### config.mk
export PLATFORM = asap7
export DESIGN_NAME = dfp_arbiter
export DESIGN_NICKNAME = d
export VERILOG_FILES = /design/src/rtl/dfp_arbiter.sv
export SDC_FILE = /design/constraint.sdc
export NUM_CORES = 1
export LEC_CHECK = 0
export BUFFER_PORTS_ARGS = -buffer_cell BUFx2_ASAP7_75t_R
export CAP_MARGIN = 30
export CELL_PAD_IN_SITES_DETAIL_PLACEMENT = 1
export CELL_PAD_IN_SITES_GLOBAL_PLACEMENT = 1
export CORE_AREA = 1 1 54.6 54.8
export CORNER = TC
export DETAILED_ROUTE_END_ITERATION = 8
export DIE_AREA = 0 0 55.6 55.8
export GPL_TIMING_DRIVEN = 0
export MAX_ROUTING_LAYER = M5
export PLACE_DENSITY = 0.36
export SETUP_SLACK_MARGIN = 15.0
export SLEW_MARGIN = 20
export SYNTH_ARGS = -nofsm -noshare
export SYNTH_HDL_FRONTEND = slang
export SYNTH_SLANG_ARGS = --single-unit
### constraint.sdc
# times in ps, capacitances in fF
create_clock -name clk -period 230 [get_ports clk]
set_input_delay 34.5 -clock clk [delete_from_list [all_inputs] [get_ports clk]]
set_output_delay 34.5 -clock clk [all_outputs]
set_load 1 [all_outputs]
### src/rtl/dfp_arbiter.sv
// dfp_arbiter: two-client cacheline arbiter feeding a single registered dfp port
// Ports: clk, rst (async active-low); c0_* I-cache client, c1_* D-cache client
//        (addr/read/write/wdata in, rdata/resp out); dfp_* registered request to
//        the cacheline adapter, dfp_rdata/dfp_resp back from it.
module dfp_arbiter #(
    parameter int ADDR_W = 32,
    parameter int LINE_W = 256,
    parameter bit RR_EN  = 1'b1
) (
    input  logic              clk,
    input  logic              rst,
    input  logic [ADDR_W-1:0] c0_addr,
    input  logic              c0_read,
    input  logic              c0_write,
    input  logic [LINE_W-1:0] c0_wdata,
    output logic [LINE_W-1:0] c0_rdata,
    output logic              c0_resp,
    input  logic [ADDR_W-1:0] c1_addr,
    input  logic              c1_read,
    input  logic              c1_write,
    input  logic [LINE_W-1:0] c1_wdata,
    output logic [LINE_W-1:0] c1_rdata,
    output logic              c1_resp,
    output logic [ADDR_W-1:0] dfp_addr,
    output logic              dfp_read,
    output logic              dfp_write,
    output logic [LINE_W-1:0] dfp_wdata,
    input  logic [LINE_W-1:0] dfp_rdata,
    input  logic              dfp_resp
);
    typedef enum logic [1:0] {IDLE, BUSY0, BUSY1, DRAIN} state_t;
    state_t            state_q, state_d;
    logic              last_q, last_d;
    logic [ADDR_W-1:0] addr_q, addr_d;
    logic              read_q, read_d, write_q, write_d;
    logic [LINE_W-1:0] wdata_q, wdata_d;
    logic              req0, req1, pick1;
    assign req0 = c0_read | c0_write;
    assign req1 = c1_read | c1_write;
    // Client 1 wins when alone, or on a tie when it did not win last (or fixed priority)
    assign pick1 = req1 & (~req0 | (RR_EN ? ~last_q : 1'b1));
    always_comb begin
        state_d = state_q;
        last_d  = last_q;
        addr_d  = addr_q;
        read_d  = read_q;
        write_d = write_q;
        wdata_d = wdata_q;
        case (state_q)
            IDLE: if (req0 | req1) begin
                state_d = pick1 ? BUSY1 : BUSY0;
                last_d  = pick1;
                addr_d  = pick1 ? c1_addr : c0_addr;
                read_d  = pick1 ? c1_read : c0_read;
                write_d = pick1 ? c1_write : c0_write;
                wdata_d = pick1 ? c1_wdata : c0_wdata;
            end
            BUSY0, BUSY1: if (dfp_resp) begin
                read_d  = 1'b0;
                write_d = 1'b0;
                state_d = DRAIN;
            end
            default: state_d = IDLE;
        endcase
    end
    always_ff @(posedge clk or negedge rst) begin
        if (!rst) begin
            state_q <= IDLE;
            last_q  <= 1'b1;
            addr_q  <= '0;
            read_q  <= 1'b0;
            write_q <= 1'b0;
            wdata_q <= '0;
        end else begin
            state_q <= state_d;
            last_q  <= last_d;
            addr_q  <= addr_d;
            read_q  <= read_d;
            write_q <= write_d;
            wdata_q <= wdata_d;
        end
    end
    assign dfp_addr  = addr_q;
    assign dfp_read  = read_q;
    assign dfp_write = write_q;
    assign dfp_wdata = wdata_q;
    assign c0_rdata  = dfp_rdata;
    assign c1_rdata  = dfp_rdata;
    // Responses arriving in IDLE/DRAIN are spurious and never reach a client
    assign c0_resp   = (state_q == BUSY0) & dfp_resp;
    assign c1_resp   = (state_q == BUSY1) & dfp_resp;
endmodule

==> results of run 1 <==
-- routing by layer --
layer | part of all wire [%] | track usage, % | up-vias
M1 | - | - | 11900
M2 | 38 | 15.7 | 17400
M3 | 40 | 13.2 | 2407
M4 | 15 | 5.86 | 986
M5 | 7.2 | 2.92 | 0
M6 | 0 | - | 0
M7 | 0 | - | -
-- power groups by stage --
stage	logic, mW	clock network, mW	registers [mW]
after floorplan	4.00	0	3.01
after global placement	6.73	0	3.06
after detailed placement	6.74	0	3.04
after CTS	8.19	1.89	2.99
after global routing	9.52	1.94	3.03
final	8.95	1.83	2.99
-- worst paths after layout --
kind,to,start,slack [ps],cells after the start
worst max-delay path,dfp_wdata[219]$_DFFE_PN0P_,last_q$_DFFE_PN1P_,-49,9
worst min-delay path,dfp_wdata[112]$_DFFE_PN0P_,c1_wdata[112],4,4
worst max register to register,dfp_wdata[219]$_DFFE_PN0P_,last_q$_DFFE_PN1P_,-49,9
worst min register to register,dfp_write$_DFFE_PN0P_,dfp_write$_DFFE_PN0P_,57,1
max in group asynchronous,dfp_wdata[72]$_DFFE_PN0P_,rst,-40,8
min in group asynchronous,dfp_wdata[219]$_DFFE_PN0P_,rst,35,6
-- Yosys cell counts (all sizes together) --
| cell type | n |
|---|---|
| AND3 | 2 |
| AO32 | 2 |
| OR3 | 1 |
| NOR2 | 2 |
| TIEHI | 1 |
| OAI22 | 2 |
| AOI21 | 2 |
| AO21 | 294 |
| AO221 | 1 |
| OR2 | 1 |
| AND2 | 290 |
| INV | 297 |
| BUF | 639 |
| DFFASRHQN | 293 |
| OA22 | 288 |
| XOR2 | 1 |
| NAND2 | 1 |
-- logic make-up (layout without fill, tap and decap cells) --
group	after synthesis	in the layout	synth area share, %
buf+inv	936	3588	22.6
compound gates	589	589	25.8
simple gates	297	297	9.77
flops	293	293	41.7
other cells	1	293	0.0164
xor+xnor	1	1	0.0603
-- flip-flops by register name, indices dropped and copies added (netlist names) --
name	cells
dfp_addr	32
state_q	2
dfp_read	1
dfp_wdata	256
last_q	1
dfp_write	1
-- repair_timing --
action / in CTS / in global routing
cloned: 27 / 35
endpoints found under the hold margin: 380 / 132
pin swaps: 2 / 161
hold buffers: 902 / 179
setup buffers: 46 / 48
setup endpoints to repair: 585 / 701
-- through the flow --
| step | hold slack, ps | power (mW) | setup WS [ps] |
|---|---|---|---|
| floorplan | 7.83 | 7.01 | -3.75 |
| global placement | 57.2 | 9.78 | -663 |
| detailed placement | 55.9 | 9.78 | -137 |
| CTS | -39.5 | 13.1 | -63.4 |
| global route | 0.180 | 14.5 | -65.7 |
| finish | 3.89 | 13.8 | -49.3 |
-- critical path: stages, from the launching register on --
cell	delay, ps
DFFASRHQNx1	63
INVx2	14
AOI21x1	18
BUFx6f	25
BUFx12f	20
BUFx12f	19
BUFx6f	20
BUFx3	27
AO21x1	24
OA22x2	23
-- placed cells by master, fill, tap and decap left out, types with 3 or more instances in the layout --
cell and instances:
BUFx16f 3, BUFx10 7, TIEHIx1 293, AO21x1 292, AND2x4 48, DFFASRHQNx1 293, BUFx6f 83, INVx3 3
INVx2 6, BUFx4 3, AND2x2 242, INVx1 291, BUFx2 2974, BUFx12f 137, OA22x2 288, BUFx24 24
BUFx4f 13, BUFx8 7, BUFx3 34
-- area by class of cell --
| cell class | instances | area (um2) |
|---|---|---|
| Inverter | 297 | 13.1 |
| Tie cell | 293 | 12.8 |
| Tap cell | 596 | 17.4 |
| Multi-Input combinational cell | 887 | 97.7 |
| Clock buffer | 35 | 11.8 |
| Buffer | 631 | 62.0 |
| Clock inverter | 6 | 0.510 |
| Sequential cell | 293 | 111 |
| Timing Repair Buffer | 2619 | 210 |
| Fill cell | 14400 | 2330 |
==> results.ini, run 1 <==
[routing]
ant_nets=0
vias=32700
wl_m4_um=3090
m2_length_um=8130
wire_per_inst_um=3.75
wl_um=21200
dr.first_iter.drc_count=430
routed-wl-m3_um=8450
routed_via_density=5.78
first_pass_iters=4
drc=0

[timing]
setup_tns_ps=-13939
slew_viol_final=0
slew_headroom_pct=34.9
post-route-period-util_pct=121
rsz0062_at_grt=yes
hold_viol_final=0
finalSetupViolCount=425
fin_skew_ps=7.67
fmax_ghz=3.58
worst_slew_pin_slew_ps=208
setup_slack_ps=-49.3
fin_crit_ps=279

[yosys]
synthCells=2117
yosysTopAreaCell=DFFASRHQNx1
synth_cell_types=19
avgSynthCellArea_um2=0.126
yosysSeqAreaShare_pct=41.7
ys_top_cells_by_area=DFFASRHQNx1 42%, BUFx2 17%, OA22x2 16%
yosysWarnings=1
syn_area_um2=266
ys_ff_latch=293
synth_top_area_share_pct=41.7

[power]
swShare_pct=35.3
p_leak_nw=456
power.internal_mw=8.91
p_sw_mw=4.86
p_seq_share_pct=21.7
p_per_area_mw_per_mm2=25700
p_comb_share_pct=65.0
ir_drop_uv=7610
power_frac_clock_pct=13.3

[clock_tree]
htree_levels=1
clk_latency_ps=86
tritoncts=built
cts.sinks=293
clockBufferDepth=3
clkSlewWorstSetupHoldPaths_ps=16
clock-root-buffer=BUFx16f
cts_made_buffers=23

[worst_hold_path]
hold_path_class=input port to flop

[setup_path]
path_max_fanout=10
worstSetupPathType=flop to flop
end_kind=flop
required_ps=303
critPathLaunchType=flop
cp_data_arrival_time_ps=352

[finish]
fin_util_pct=18.7
antennaDiodeCount=0
drive_above_1_share_pct=76.7
fin_nets=5884
area_growth_pct=102
finalNonFillerCells=5657
postLayoutCellArea_um2=536

[floorplanning]
die-area_mm2=0.00310
start_util_pct=9.29
coreArea_mm2=0.00286
die_height_um=55.8
num_rows=198
die_w_um=55.6
ioPinCount=1643

[place]
place.gp.congestion=0.651
dpl-instance-area_um2=401
dp_cells=4396
hpwl_um=17400
portBuffers=1386

[global_route]
grt_max_degree=63
grt.total_usage_pct=9.84
grt_overflow_total=0
grt_first_pass_wirelength_um=26200
grt_pass1_vias=30800

[status]
failed_checks=negative setup slack
status=finished, violations left

[flow_run]
maxCapViolations=0

(Power assumes the default switching activity.)
==> run 2: changes to the inputs <==
Settings changed: PLACE_DENSITY 0.36 to 0.49.
==> run 2 against run 1 <==
Fmax down 4.4%. The flow still finishes with violations (negative setup slack). Wire length up 5.2%. Critical path depth unchanged. Clock power down 4%. Largest power group unchanged. Final area up 2.1%. Power up 3.5%. Count of clock-buffer cells in the layout down 1. Non-clock buffer count up 106.
==> results.ini, run 2 (synthesized netlist as in run 1, its figures left out) <==
[clock_tree]
tritoncts=built
clk_latency_ps=89  ; +3 ps
clkSlewWorstSetupHoldPaths_ps=15  ; about the same
htree_levels=1  ; unchanged
cts_made_buffers=22  ; -4.3%
clock-root-buffer=BUFx16f
cts.sinks=293  ; unchanged
clockBufferDepth=3  ; unchanged

[worst_hold_path]
hold_path_class=input port to flop
hold_depth=4  ; unchanged

[timing]
fmax_ghz=3.42  ; -4.4%
setup_slack_ps=-62.1  ; -12.8 ps
slew_headroom_pct=36.2  ; +1.3 points
fin_skew_ps=5.97  ; -1.69 ps
slew_viol_final=0  ; unchanged
worst_slew_pin_slew_ps=204  ; -4.22 ps
rsz0062_at_grt=yes
hold_viol_final=0  ; unchanged
setup_tns_ps=-12649  ; +1290 ps
post-route-period-util_pct=127  ; +5.6 points
finalSetupViolCount=312  ; -27%
fin_crit_ps=292  ; +12.8 ps

[floorplanning]
die_height_um=55.8  ; unchanged
die-area_mm2=0.00310  ; unchanged
num_rows=198  ; unchanged
coreArea_mm2=0.00286  ; unchanged
start_util_pct=9.29  ; unchanged
die_w_um=55.6  ; unchanged
ioPinCount=1643  ; unchanged

[power]
ir_drop_uv=8960  ; +18%
p_leak_nw=472  ; +3.4%
p_per_area_mw_per_mm2=26000  ; +1.4%

[status]
status=finished, violations left
failed_checks=negative setup slack

[finish]
antennaDiodeCount=0  ; unchanged
fin_nets=5989  ; +1.8%
drive_above_1_share_pct=78.3  ; +1.6 points
layout_commonest_cell=BUFx2
area_growth_pct=106
final_cell_mix=2712 x BUFx2, 425 x BUFx3, 293 x DFFASRHQNx1, 293 x TIEHIx1, 290 x AO21x1
largest_reg_flops=256  ; unchanged

[global_route]
grt.total_usage_pct=10.3  ; +0.45 points
grt_pass1_vias=30900  ; +0.39%
grt_overflow_total=0  ; unchanged
grt_first_pass_wirelength_um=27200  ; +4.0%
grt_max_degree=64  ; +1.6%

[routing]
routed_via_density=5.91  ; +2.2%
wire_per_inst_um=3.87  ; +3.3%
ant_nets=0  ; unchanged
vias=34000  ; +4.1%
wl_um=22300  ; +5.2%
dr.first_iter.drc_count=461  ; +7.2%
first_pass_iters=5  ; +1
drc=0  ; unchanged

[flow_run]
maxCapViolations=0  ; unchanged

[place]
portBuffers=1386  ; unchanged
place.gp.congestion=0.709  ; +8.9%
pre_cts_slack_ps=-132  ; +5.86 ps
hpwl_um=18500  ; +6.6%

[setup_path]
end_kind=flop
path_max_fanout=7  ; -3
ff2ff_path_depth=9  ; unchanged
critPathLaunchType=flop
cp_data_arrival_time_ps=375  ; +23 ps
worstSetupPathType=flop to flop
required_ps=313  ; +10 ps

==> run 2: cell types whose count changed in the layout (fill, tap and decap cells not counted), moves of 32 or more <==
cell     delta
BUFx3     +391
BUFx2     -262
BUFx12f    -32
INVx2      +57
INVx1      -57
==> run 2: stage by stage <==
stage | power, mW | utilization (%) | area, um2 | hold WS [ps] | std cells
floorplan | 7.01 | - | 280 | 7.83 | 2409
global placement | 9.79 | 13.9 | 399 | 57.5 | 4391
detailed placement | 9.81 | 14.0 | 401 | 40.7 | 4397
CTS | 12.8 | 17.4 | 499 | -36.7 | 5398
global route | 14.9 | 19.1 | 548 | -0.613 | 5761
finish | 14.3 | 19.1 | 548 | 4.33 | 5761
==> run 2: area by class of cell <==
| cell class | instances | area (um2) |
|---|---|---|
| sequential | 293 | 111 |
| tie | 293 | 12.8 |
| buffer | 630 | 57.0 |
| multi-input combinational | 887 | 99.0 |
| tap | 596 | 17.4 |
| fill | 14300 | 2320 |
| clock buffer | 34 | 11.1 |
| inverter | 297 | 13.9 |
| clock inverter | 5 | 0.889 |
| timing repair buffer | 2726 | 224 |
==> run 2: critical path, cell delays in order, from the launching register on <==
cell and delay, ps:
DFFASRHQNx1 64, INVx2 16, AOI21x1 15, BUFx6f 24, BUFx12f 31, BUFx12f 22
BUFx6f 27, BUFx12f 17, AO21x1 21, OA22x2 26
==> run 2: repair_timing <==
item	CTS	global route
pin swaps	33	245
cloned	24	29
hold buffers	900	191
endpoints found under the hold margin	418	139
setup endpoints to repair	585	669
setup buffers	38	161
resized for setup	274	623
==> run 2: power by group <==
part / switching, mW / internal, mW / leakage (nW)
Sequential: 0.255 / 2.77 / 54.5
Clock: 0.673 / 1.08 / 18.3
Combinational: 4.10 / 5.38 / 399
Total: 5.03 / 9.23 / 472
==> run 2: per-layer routing <==
| metal | track usage [%] | wire, um | vias up |
|---|---|---|---|
| M2 | 14.7 | 7540 | 18100 |
| M5 | 2.81 | 1530 | 0 |
| M7 | - | 0 | - |
| M1 | - | - | 12100 |
| M3 | 14.5 | 9370 | 2829 |
| M6 | - | 0 | 0 |
| M4 | 7.27 | 3840 | 988 |
==> run 2: path summary, 6_finish.rpt <==
kind                                             from                    endpoint  slack [ps]
max in group asynchronous                         rst   dfp_wdata[53]$_DFFE_PN0P_          13
min in group asynchronous                         rst  dfp_wdata[221]$_DFFE_PN0P_           9
hold / removal                          c1_wdata[188]  dfp_wdata[188]$_DFFE_PN0P_           4
setup reg to reg                   last_q$_DFFE_PN1P_   dfp_wdata[87]$_DFFE_PN0P_         -62
hold reg to reg            dfp_wdata[192]$_DFFE_PN0P_  dfp_wdata[192]$_DFFE_PN0P_          72
setup / recovery                   last_q$_DFFE_PN1P_   dfp_wdata[87]$_DFFE_PN0P_         -62
